File: src/rtl/detector_arbiter.sv
// rtl/detector_arbiter.sv - round-robin arbiter time-sharing one "1101" Mealy detector across 4 channels
// Each channel keeps a 2-bit saved detector context; hits are counted per channel.
module detector_arbiter #(
  parameter int CNT_W = 8
) (
  input  logic             clk,
  input  logic             rst,
  input  logic [3:0]       req,
  input  logic [3:0]       bit_in,
  input  logic [3:0]       flush,
  input  logic             cnt_clr,
  input  logic [1:0]       cnt_sel,
  output logic [3:0]       gnt,
  output logic             z,
  output logic [1:0]       z_ch,
  output logic [CNT_W-1:0] cnt_out,
  output logic             busy
);

  typedef enum logic [1:0] {S0, S1, S2, S3} det_state_t;

  det_state_t       r_ctx [4];
  logic [1:0]       r_ptr;
  logic [CNT_W-1:0] r_cnt [4];
  logic             r_z;
  logic [1:0]       r_z_ch;
  logic             r_busy;

  logic       w_any;
  logic [1:0] w_sel;
  logic [1:0] w_idx;
  det_state_t w_cur;
  det_state_t w_nxt;
  logic       w_bit;
  logic       w_hit;

  // Walk from farthest to nearest so the last match is the first requester after ptr.
  always_comb begin
    w_any = 1'b0;
    w_sel = r_ptr;
    w_idx = r_ptr;
    for (int k = 3; k >= 0; k--) begin
      w_idx = r_ptr + 2'(k);
      if (req[w_idx]) begin
        w_any = 1'b1;
        w_sel = w_idx;
      end
    end
    if (!rst) begin
      w_any = 1'b0;
    end
  end

  assign gnt = w_any ? (4'b0001 << w_sel) : 4'b0000;

  always_comb begin
    w_cur = r_ctx[w_sel];
    w_bit = bit_in[w_sel];
    w_nxt = S0;
    case (w_cur)
      S0:      w_nxt = w_bit ? S1 : S0;
      S1:      w_nxt = w_bit ? S2 : S0;
      S2:      w_nxt = w_bit ? S2 : S3;
      S3:      w_nxt = w_bit ? S1 : S0;
      default: w_nxt = S0;
    endcase
    // A flush on the granted channel suppresses the hit but not the consumption.
    w_hit = w_any && (w_cur == S3) && w_bit && !flush[w_sel];
  end

  always_ff @(posedge clk) begin
    if (!rst) begin
      for (int i = 0; i < 4; i++) begin
        r_ctx[i] <= S0;
        r_cnt[i] <= '0;
      end
      r_ptr  <= 2'd0;
      r_z    <= 1'b0;
      r_z_ch <= 2'd0;
      r_busy <= 1'b0;
    end else begin
      if (w_any) begin
        r_ctx[w_sel] <= w_nxt;
        r_ptr        <= w_sel + 2'd1;
      end
      for (int i = 0; i < 4; i++) begin
        if (flush[i]) begin
          r_ctx[i] <= S0;
        end
        if (cnt_clr) begin
          r_cnt[i] <= '0;
        end else if (w_hit && (w_sel == 2'(i)) && (r_cnt[i] != {CNT_W{1'b1}})) begin
          r_cnt[i] <= r_cnt[i] + 1'b1;
        end
      end
      r_z    <= w_hit;
      r_busy <= w_any;
      if (w_hit) begin
        r_z_ch <= w_sel;
      end
    end
  end

  assign z       = r_z;
  assign z_ch    = r_z_ch;
  assign busy    = r_busy;
  assign cnt_out = r_cnt[cnt_sel];

endmodule

File: config.mk
export PLATFORM = ihp-sg13g2
export DESIGN_NAME = detector_arbiter
export DESIGN_NICKNAME = d
export VERILOG_FILES = /design/src/rtl/detector_arbiter.sv
export SDC_FILE = /design/constraint.sdc
export NUM_CORES = 1
export LEC_CHECK = 0
export BUFFER_PORTS_ARGS = -buffer_cell sg13g2_buf_2
export CAP_MARGIN = 20
export CORE_ASPECT_RATIO = 0.8
export CORE_MARGIN = 25
export CORE_UTILIZATION = 30
export CTS_BUF_LIST = sg13g2_buf_4 sg13g2_buf_8 sg13g2_buf_16
export CTS_CLUSTER_DIAMETER = 60
export DETAILED_ROUTE_END_ITERATION = 16
export PLACE_DENSITY = 0.53
export SYNTH_ARGS = -nofsm -noshare
export SYNTH_HDL_FRONTEND = slang
export SYNTH_SLANG_ARGS = --single-unit
File: constraint.sdc
create_clock -name clk -period 1.8 [get_ports clk]
set_input_delay 0.09 -clock clk [delete_from_list [all_inputs] [get_ports clk]]
set_output_delay 0.09 -clock clk [all_outputs]
set_load 0.01 [all_outputs]
==> impl_results.rst, run 1 <==
.. list-table::
   :header-rows: 1

   * - Metric
     - Value
   * - Arrival time reported for the critical path endpoint
     - 1.77 ns
   * - P&R area growth vs syn
     - 12.7%
   * - Die Y-Extent
     - 177 microns
   * - Critical Path Start Type
     - register
   * - Max Fclk
     - 583 MHz
   * - Fin util
     - 34.7%
   * - Number of cells in the design after placement
     - 493
   * - Worst path required time
     - 1.85 ns
   * - Most frequent cell after synthesis
     - dfrbpq_1
   * - Critical path class
     - reg -> reg
   * - Number of storage elements in the synthesis netlist
     - 46
   * - Headroom to the max-slew limit
     - 90.1%
   * - Antenna violations before repair
     - 0
   * - Leak
     - 829 nW
   * - Num tapcells
     - 0
   * - Metal2 layer wirelength in the final routing
     - 6920 microns
   * - Max-cap violations
     - 0
   * - Width of the die
     - 209 microns
   * - Leading area contributor after synthesis
     - dfrbpq_1
   * - Vias/cell
     - 6.03
   * - Number of remaining DRC errors
     - 0
   * - Top post-synthesis cells by count
     - dfrbpq_1 (46), nand3_1 (41), a21oi_1 (35)
   * - Core region area
     - 19800 sq um
   * - Final Slew Violations
     - 0
   * - Routed length per placed instance
     - 24.8 microns
   * - Count of endpoints failing hold in the final timing report
     - 0
   * - Worst skew pair latency
     - 0.18 ns
   * - Highest fanout seen on the critical path
     - 6
   * - Die Area
     - 37100 sq um
   * - Max layer used
     - Metal4
   * - Yosys warnings
     - 1
   * - Metal4 wirelength from detailed routing
     - 166 microns
   * - Number of placed I/O pins
     - 33
   * - Starting density of the core
     - 30.8%
   * - Total setup violations reported at the end of the flow
     - 0
   * - H-tree depth
     - 3
   * - Clock slew at the register clock pins of the worst setup and hold paths
     - 0.03 ns
   * - Violation count after the first detailed-route iteration
     - 137
   * - Setup clock skew after layout
     - 0.00408 ns
   * - Row count
     - 33
   * - Result of the run
     - complete, no violations
   * - Buffer type at the clock tree root
     - buf_8
   * - Port Buffers
     - 32
   * - Pwr Density
     - 350 nW/um^2
   * - Gate count of the mapped netlist
     - 420
   * - Wire length of the first global-routing pass
     - 20000 microns
   * - Min Tclk post-route
     - 1.72 ns
   * - GP Congestion
     - 0.452
   * - Maximum clock path buffer count
     - 2
   * - Layout net count
     - 529
   * - Metal3 layer wire length in the routed design
     - 5620 microns
   * - Count of cell types in the netlist
     - 36
   * - Design Power
     - 2.40 mW
   * - Number of buffers added by the clock tree synthesis step
     - 9
   * - Crit share post-route
     - 95.3%
   * - Routed vias
     - 3089
   * - Top cells by area, synth
     - dfrbpq_1 (37%), nand3_1 (6.1%), a21oi_1 (5.2%)
   * - Total half-perimeter wirelength after legalization and detailed placement
     - 9890 microns
   * - Path category of the worst min-delay check
     - in -> reg
   * - DRT Pass-1 Iters
     - 4
   * - Residual overflow from global routing
     - 0
   * - Routed Wire Length
     - 12700 microns
   * - Most common flop cell mapped by yosys
     - dfrbpq_1
   * - Maximum number of pins on one net before global-route repair
     - 9
   * - Maximum vdd drop
     - 4.98 mV
   * - Clock tree from TritonCTS
     - done
   * - Synth Area per Inst
     - 14.5 sq um
   * - Final standard cell count with taps included and fillers excluded
     - 512
   * - Summed instance area of the synthesized netlist
     - 6090 sq um
   * - Number of sinks driven by the clock tree
     - 46
   * - Transition time at the pin with the least slew margin
     - 0.247 ns
   * - Max-fanout violation count
     - 0
   * - Sequential element share of the synthesized area
     - 37.0%
   * - Capturing element type of the critical path
     - register
   * - Vias in the first global route
     - 3069
   * - Post-detailed-route count of antenna-violating nets
     - 0
   * - Tot GR Track Use
     - 4.59%
   * - Share of layout cells above drive strength 1
     - 13.1%
   * - Antenna fix cells
     - 0
   * - Share of Yosys cell area claimed by the top area cell type
     - 37.0%
worst max-delay path: stages, from the launching register on:
cell	delay, ns
dfrbpq_2	0.20
nand2b_2	0.15
buf_1	0.10
a22oi_1	0.12
a21o_1	0.16
nand4_1	0.13
buf_4	0.11
or3_1	0.18
or2_2	0.18
or4_1	0.20
a21oi_2	0.07
kinds of logic (layout without fill, tap and decap cells):
logic type	Yosys count	count (layout)	share of synthesized area, %
other cells	1	46	0.119
buf+inv	58	105	8.85
flops	46	46	37.0
compound gates	93	93	15.6
xor+xnor	5	5	1.19
simple gates	205	205	31.1
mux	12	12	6.20
worst paths after layout:
| path | end | from | slack [ns] | cells after the start |
|---|---|---|---|---|
| min reg2reg | r_ctx[1][1] | r_ctx[1][1] | 0.29 | 2 |
| max | r_cnt[1][7] | r_ptr[0] | 0.08 | 10 |
| max reg2reg | r_cnt[1][7] | r_ptr[0] | 0.08 | 10 |
| min | r_cnt[2][1] | cnt_clr | 0.06 | 2 |
area by class of cell:
cell class	count	area, sq um
fillers	1298	12900
multi-input cells	315	3300
flip-flops and latches	46	2260
repair buffers	75	642
tie cells	46	334
clock buffers	9	212
inverters	19	105
clock inverters	2	10.9
stage by stage:
| step | setup TNS, ns | setup slack, ns | instance area, sq um | hold WS [ns] |
|---|---|---|---|---|
| 2_1_floorplan | 0 | 0.222 | 6410 | 0.143 |
| 3_3_place_gp | -0.00810 | -0.00344 | 6540 | 0.258 |
| 3_5_place_dp | -0.135 | -0.0272 | 6540 | 0.257 |
| 4_1_cts | 0 | 0.00180 | 6790 | 0.0601 |
| 5_1_grt | -0.0318 | -0.0174 | 6860 | 0.0608 |
| 6_report | 0 | 0.0840 | 6860 | 0.0634 |
sequential cells by signal, summed over array words and instances (netlist names):
signal  cells
r_ptr       2
r_ctx       8
z           1
r_cnt      32
busy        1
z_ch        2
report_power, final:
group          internal, mW  total [mW]  switching [mW]
registers              1.41        1.42         0.00963
clock network         0.371       0.657           0.285
logic                 0.140       0.328           0.188
routing by layer:
metal | track usage [%] | vias up
Metal5 | 0 | -
Metal1 | - | 1643
Metal4 | 0 | 0
Metal2 | 11.6 | 1402
Metal3 | 7.26 | 44
layout by cell type (no fill, tap or decap), drive strengths merged, types with 8 or more instances in the layout:
master,n
buf,84
tiehi,46
dfrbpq,46
nand3,41
a21oi,39
nor2,37
o21ai,33
nor2b,25
nand2,22
and2,21
inv,21
nand2b,13
a221oi,9
mux4,8
nor3,8
repair_timing:
action | CTS | global route
resized for setup | 0 | 9
setup buffers | 2 | 6
endpoints found under the hold margin | 0 | 0
hold buffers | 0 | 0
pin swaps | 3 | 2
setup endpoints to repair | 25 | 35
(Power assumes the default switching activity.)
==> run 2: changes to the inputs <==
--- a/config.mk
+++ b/config.mk
@@ -7,13 +7,15 @@
 export LEC_CHECK = 0
 export BUFFER_PORTS_ARGS = -buffer_cell sg13g2_buf_2
 export CAP_MARGIN = 20
+export CELL_PAD_IN_SITES_DETAIL_PLACEMENT = 1
+export CELL_PAD_IN_SITES_GLOBAL_PLACEMENT = 2
 export CORE_ASPECT_RATIO = 0.8
 export CORE_MARGIN = 25
 export CORE_UTILIZATION = 30
 export CTS_BUF_LIST = sg13g2_buf_4 sg13g2_buf_8 sg13g2_buf_16
 export CTS_CLUSTER_DIAMETER = 60
 export DETAILED_ROUTE_END_ITERATION = 16
-export PLACE_DENSITY = 0.53
+export PLACE_DENSITY = 0.72
 export SYNTH_ARGS = -nofsm -noshare
 export SYNTH_HDL_FRONTEND = slang
 export SYNTH_SLANG_ARGS = --single-unit
==> constraint.sdc (replaced) <==
create_clock -name clk -period 1.9 [get_ports clk]
set_input_delay 0.19 -clock clk [delete_from_list [all_inputs] [get_ports clk]]
set_output_delay 0.19 -clock clk [all_outputs]
set_load 0.01 [all_outputs]
==> impl_results.rst, run 2 (synthesis gave the netlist of run 1 again) <==
.. list-table::
   :header-rows: 1

   * - Metric
     - Value
   * - Result of the run
     - complete, no violations
   * - Post-detailed-route count of antenna-violating nets
     - 0 (unchanged)
   * - Number of buffers added by the clock tree synthesis step
     - 9 (unchanged)
   * - Maximum number of pins on one net before global-route repair
     - 9 (unchanged)
   * - Violation count after the first detailed-route iteration
     - 136 (-0.73%)
   * - GP Congestion
     - 0.451 (-0.31%)
   * - Die Y-Extent
     - 177 microns (unchanged)
   * - Path category of the worst min-delay check
     - in -> reg
   * - Highest fanout seen on the critical path
     - 6 (unchanged)
   * - Buffer type at the clock tree root
     - buf_8
   * - Max Fclk
     - 539 MHz (-7.4%)
   * - Headroom to the max-slew limit
     - 88.1% (-2.1 points)
   * - Count of endpoints failing hold in the final timing report
     - 0 (unchanged)
   * - Total setup violations reported at the end of the flow
     - 0 (unchanged)
   * - TNS Setup
     - 0 ns (unchanged)
   * - Final Slew Violations
     - 0 (unchanged)
   * - Row count
     - 33 (unchanged)
   * - Min Tclk post-route
     - 1.85 ns (+0.138 ns)
   * - Width of the die
     - 209 microns (unchanged)
   * - Number of remaining DRC errors
     - 0 (unchanged)
   * - Residual overflow from global routing
     - 0 (unchanged)
   * - Most common cell after layout, fill and taps aside
     - tiehi
   * - Count of cells along the worst hold path
     - 2 (unchanged)
   * - P&R area growth vs syn
     - 13.1%
   * - Launch point of the worst hold path
     - cnt_clr
   * - Starting density of the core
     - 30.8% (unchanged)
   * - Transition time at the pin with the least slew margin
     - 0.299 ns (+0.0515 ns)
   * - Reg with most FFs
     - r_cnt
   * - Design Power
     - 2.29 mW (-4.7%)
   * - Core region area
     - 19800 sq um (unchanged)
   * - Maximum clock path buffer count
     - 2 (unchanged)
   * - Flop2flop setup slack
     - 0.05 ns (-0.04 ns)
   * - Critical Path Start Type
     - register
   * - Antenna fix cells
     - 0 (unchanged)
   * - Critical path class
     - reg -> reg
   * - Num tapcells
     - 0 (unchanged)
   * - Flip-flop count of the largest register after layout
     - 32 (unchanged)
   * - Setup clock skew after layout
     - 0.00305 ns (-0.00103 ns)
   * - Crit share post-route
     - 97.6% (+2.2 points)
   * - Top flop regs
     - r_cnt x32, r_ctx x8
   * - H-tree depth
     - 3 (unchanged)
   * - Highest-count cells in the layout ignoring fill and taps
     - tiehi (46), dfrbpq_1 (44), buf_2 (44)
   * - Layout net count
     - 532 (+0.57%)
   * - Clock slew at the register clock pins of the worst setup and hold paths
     - 0.03 ns (about the same)
   * - Number of placed I/O pins
     - 33 (unchanged)
   * - Vias in the first global route
     - 3330 (+8.5%)
   * - Antenna violations before repair
     - 0 (unchanged)
   * - Share of layout cells above drive strength 1
     - 14.4% (+1.3 points)
   * - Vias/cell
     - 5.99 (-0.68%)
   * - Die Area
     - 37100 sq um (unchanged)
   * - Capturing element type of the critical path
     - register
   * - R2R cell count
     - 11 (+1)
   * - Pwr Density
     - 332 nW/um^2 (-5.1%)
   * - Total half-perimeter wirelength after legalization and detailed placement
     - 11100 microns (+12%)
   * - Maximum vdd drop
     - 3.42 mV (-31%)
   * - Max-cap violations
     - 0 (unchanged)
   * - Startpoint of the lowest-slack register-to-register path
     - r_ptr[0]
   * - Routed Wire Length
     - 14100 microns (+11%)
   * - Wire length of the first global-routing pass
     - 22100 microns (+10%)
   * - Number of cells in the design after placement
     - 488 (-1.0%)
   * - Max-fanout violation count
     - 0 (unchanged)
   * - DRT Pass-1 Iters
     - 4 (unchanged)
   * - Clock tree from TritonCTS
     - done
   * - Routed vias
     - 3086 (-0.097%)
   * - Arrival time reported for the critical path endpoint
     - 1.91 ns (+0.14 ns)
   * - Critical register-to-register path endpoint
     - r_cnt[1][7]
   * - Port Buffers
     - 32 (unchanged)
   * - Worst path required time
     - 1.95 ns (+0.10 ns)
   * - Leak
     - 776 nW (-6.4%)
   * - Final standard cell count with taps included and fillers excluded
     - 515 (+0.59%)
   * - Endpoint of the worst hold-timing path
     - r_cnt[1][2]
   * - Number of sinks driven by the clock tree
     - 46 (unchanged)
   * - Routed length per placed instance
     - 27.3 microns (+10%)
   * - Tot GR Track Use
     - 5.10% (+0.51 points)
   * - Worst hold margin
     - 0.170 ns (+0.106 ns)
   * - Worst skew pair latency
     - 0.18 ns (about the same)
## run 2: cell types whose count changed in the layout (fill, tap and decap cells not counted)
cell      delta
or3_1        -2
nand2b_1     -1
inv_2        -1
buf_4        -2
nand2b_2     +1
buf_2        +7
buf_1        -2
inv_1        +1
or3_2        +2
## run 2: power breakdown
part / internal [mW] / switching (mW)
logic: 0.135 / 0.189
registers: 1.33 / 0.00909
clock network: 0.352 / 0.269
## run 2: worst max-delay path by stage
stage                   from           to  slack (ns)  cells after the start
floorplan           r_ptr[1]  r_cnt[1][7]        0.32                     11
global placement    r_ptr[0]  r_cnt[0][2]       -0.02                      8
detailed placement  r_ptr[0]      z_ch[1]       -0.04                      8
CTS                 r_ptr[0]  r_cnt[0][2]      0.0003                      9
global route        r_ptr[0]  r_cnt[1][7]       -0.07                     11
finish              r_ptr[0]  r_cnt[1][7]        0.05                     11
## run 2: repair_timing
| action | 4_1_cts | 5_1_grt |
|---|---|---|
| gates resized for setup | 2 | 13 |
| hold buffers | 0 | 0 |
| setup buffers | 2 | 14 |
| pin swaps | 3 | 11 |
| endpoints found under the setup margin | 22 | 42 |
## run 2: layer usage
metal,up-vias,routed length (microns),track usage (%)
Metal1,1649,-,-
Metal2,1408,7810,12.7
Metal3,29,6170,8.22
Metal4,0,102,0
Metal5,-,0,0
## run 2: worst max-delay path: stages, from the launching register on
cell	delay (ns)
dfrbpq_2	0.21
nand2b_2	0.16
buf_1	0.10
a22oi_1	0.13
a21o_1	0.16
nand4_1	0.12
buf_2	0.12
or3_1	0.19
buf_1	0.09
or2_2	0.17
or4_1	0.21
a21oi_2	0.07
## run 2: cell type report
class	count	area, sq um
multi-input cells	315	3310
clock inverters	2	10.9
clock buffers	9	212
repair buffers	78	662
flip-flops and latches	46	2260
fillers	1480	12900
tie cells	46	334
inverters	19	103
## run 2: stage by stage
stage | setup slack (ns) | utilization [%] | area, sq um
floorplan | 0.322 | - | 6410
global placement | -0.0169 | 32.9 | 6500
detailed placement | -0.0430 | 32.9 | 6500
CTS | 0.000265 | 34.1 | 6740
global route | -0.0708 | 34.8 | 6890
finish | 0.0461 | 34.8 | 6890
==> run 3: changes to the inputs <==
--- a/config.mk
+++ b/config.mk
@@ -15,7 +15,10 @@
 export CTS_BUF_LIST = sg13g2_buf_4 sg13g2_buf_8 sg13g2_buf_16
 export CTS_CLUSTER_DIAMETER = 60
 export DETAILED_ROUTE_END_ITERATION = 16
+export HOLD_SLACK_MARGIN = 0.12
+export MAX_ROUTING_LAYER = Metal4
 export PLACE_DENSITY = 0.72
+export SLEW_MARGIN = 20
 export SYNTH_ARGS = -nofsm -noshare
 export SYNTH_HDL_FRONTEND = slang
 export SYNTH_SLANG_ARGS = --single-unit
==> impl_results.rst, run 3 (synthesis gave the netlist of run 1 again) <==
.. list-table::
   :header-rows: 1

   * - Metric
     - Value
   * - Result of the run
     - complete, no violations
   * - Final standard cell count with taps included and fillers excluded
     - 515 (unchanged)
   * - GP Congestion
     - 0.549 (+22%)
   * - P&R area growth vs syn
     - 13.1% (unchanged)
   * - Residual overflow from global routing
     - 0 (unchanged)
   * - Row count
     - 33 (unchanged)
   * - Total setup violations reported at the end of the flow
     - 0 (unchanged)
   * - Die Y-Extent
     - 177 microns (unchanged)
   * - Port Buffers
     - 32 (unchanged)
   * - Proportion of power drawn by combinational gates
     - 14.1% (about the same)
   * - Quantity of hold-fixing buffers added after cts
     - 0 (unchanged)
   * - Vias in the first global route
     - 3337 (+0.21%)
   * - Top flop regs
     - r_cnt x32, r_ctx x8
   * - Path category of the worst min-delay check
     - in -> reg
   * - Final Slew Violations
     - 0 (unchanged)
   * - Maximum number of pins on one net before global-route repair
     - 9 (unchanged)
   * - Tot GR Track Use
     - 7.10% (+2.0 points)
   * - Post-Layout Inst Area
     - 6890 sq um (unchanged)
   * - Worst skew pair latency
     - 0.18 ns (about the same)
   * - Number of buffers added by the clock tree synthesis step
     - 9 (unchanged)
   * - Share of layout cells above drive strength 1
     - 14.4% (unchanged)
   * - Starting density of the core
     - 30.8% (unchanged)
   * - Reg with most FFs
     - r_cnt
   * - Placement-stage cell area
     - 6500 sq um (unchanged)
   * - Worst path required time
     - 1.95 ns (about the same)
   * - Antenna fix cells
     - 0 (unchanged)
   * - Number of placed I/O pins
     - 33 (unchanged)
   * - H-tree depth
     - 3 (unchanged)
   * - Final worst setup slack
     - 0.0319 ns (-0.0141 ns)
   * - Number of sinks driven by the clock tree
     - 46 (unchanged)
   * - Violation count after the first detailed-route iteration
     - 167 (+23%)
   * - Max Fclk
     - 535 MHz (-0.76%)
   * - Design Power
     - 2.29 mW (-0.12%)
   * - Die Area
     - 37100 sq um (unchanged)
   * - Post-detailed-route count of antenna-violating nets
     - 0 (unchanged)
   * - Routed Wire Length
     - 14100 microns (-0.18%)
   * - Min Tclk post-route
     - 1.87 ns (+0.0141 ns)
   * - Critical Path Start Type
     - register
   * - Part of the power in the clock network
     - 27.1% (about the same)
   * - Vias/cell
     - 6.00 (+0.19%)
   * - Antenna violations before repair
     - 0 (unchanged)
   * - Wire length of the first global-routing pass
     - 22200 microns (+0.52%)
   * - Maximum clock path buffer count
     - 2 (unchanged)
   * - TNS Setup
     - 0 ns (unchanged)
   * - Crit share post-route
     - 98.3% (+0.74 points)
   * - Buffer type at the clock tree root
     - buf_8
   * - R2R cell count
     - 11 (unchanged)
   * - Max-cap violations
     - 0 (unchanged)
   * - Routed vias
     - 3092 (+0.19%)
   * - Count of cells along the worst hold path
     - 2 (unchanged)
   * - Most common cell after layout, fill and taps aside
     - tiehi
   * - Leak
     - 776 nW (about the same)
   * - Headroom to the max-slew limit
     - 88.1% (about the same)
   * - Design internal power
     - 1.82 mW (about the same)
   * - Maximum vdd drop
     - 3.42 mV (about the same)
   * - Routed length per placed instance
     - 27.3 microns (-0.18%)
   * - Total half-perimeter wirelength after legalization and detailed placement
     - 11100 microns (unchanged)
   * - Clock slew at the register clock pins of the worst setup and hold paths
     - 0.03 ns (about the same)
   * - Portion of total power attributed to sequential cells
     - 58.8% (about the same)
   * - Critical path class
     - reg -> reg
   * - Capturing element type of the critical path
     - register
   * - Transition time at the pin with the least slew margin
     - 0.297 ns (-0.00128 ns)
   * - Layout net count
     - 532 (unchanged)
   * - Net switching power
     - 0.464 mW (-0.60%)
   * - DRT Pass-1 Iters
     - 4 (unchanged)
   * - Num tapcells
     - 0 (unchanged)
   * - Count of endpoints failing hold in the final timing report
     - 0 (unchanged)
   * - Pwr Density
     - 332 nW/um^2 (-0.12%)
   * - Switch share
     - 20.3% (-0.098 points)
   * - Setup clock skew after layout
     - 0.00331 ns (+0.000262 ns)
   * - Number of remaining DRC errors
     - 0 (unchanged)
   * - Highest fanout seen on the critical path
     - 6 (unchanged)
   * - Flip-flop count of the largest register after layout
     - 32 (unchanged)
   * - Width of the die
     - 209 microns (unchanged)
   * - Arrival time reported for the critical path endpoint
     - 1.92 ns (about the same)
   * - Highest-count cells in the layout ignoring fill and taps
     - tiehi (46), dfrbpq_1 (44), buf_2 (44)
   * - Post-placement worst setup slack
     - -0.0430 ns (unchanged)
   * - Number of cells in the design after placement
     - 488 (unchanged)
   * - Max-fanout violation count
     - 0 (unchanged)
   * - Clock tree from TritonCTS
     - done
   * - Core region area
     - 19800 sq um (unchanged)
run 3: power by group through the flow:
stage	clock (mW)	sequential [mW]	combinational (mW)
3_5_place_dp	0	1.35	0.293
4_1_cts	0.644	1.34	0.298
2_1_floorplan	0	1.35	0.237
5_1_grt	0.686	1.34	0.357
6_report	0.619	1.34	0.323
3_3_place_gp	0	1.35	0.290
run 3: critical path, stage by stage, from the launching register on:
cell and delay, ns:
dfrbpq_2 0.22, nand2b_2 0.16, buf_1 0.10, a22oi_1 0.13, a21o_1 0.16, nand4_1 0.12
buf_2 0.12, or3_1 0.19, buf_1 0.09, or2_2 0.17, or4_1 0.21, a21oi_2 0.07
run 3: metal layers:
layer,global-route usage [%],routed length [microns],up-vias
Metal1,-,-,1649
Metal2,12.7,7720,1406
Metal3,8.22,6150,37
Metal4,0,186,0
Metal5,-,0,-
run 3: timing repair:
action / CTS / global route
cloned: 0 / 0
setup endpoints to repair: 22 / 42
pin swaps: 3 / 10
gates resized for setup: 2 / 13
setup buffers: 2 / 14
run 3: through the flow:
| step | util, % | hold WS, ns |
|---|---|---|
| after global placement | 32.9 | 0.281 |
| after global routing | 34.8 | 0.158 |
| after floorplan | - | 0.243 |
| after detailed placement | 32.9 | 0.285 |
| final | 34.8 | 0.164 |
| after CTS | 34.1 | 0.153 |
run 3: final timing paths:
kind	start	end	slack, ns
worst max-delay path	r_ptr[0]	r_cnt[1][7]	0.03
worst max register to register	r_ptr[0]	r_cnt[1][7]	0.03
worst min-delay path	cnt_clr	r_cnt[1][2]	0.16
worst min register to register	r_ctx[3][1]	r_ctx[3][1]	0.29
run 3: area by class of cell:
type | count | area [sq um]
clock buffers | 9 | 212
multi-input cells | 315 | 3310
repair buffers | 78 | 662
flip-flops and latches | 46 | 2260
tie cells | 46 | 334
inverters | 19 | 103
fillers | 1480 | 12900
clock inverters | 2 | 10.9
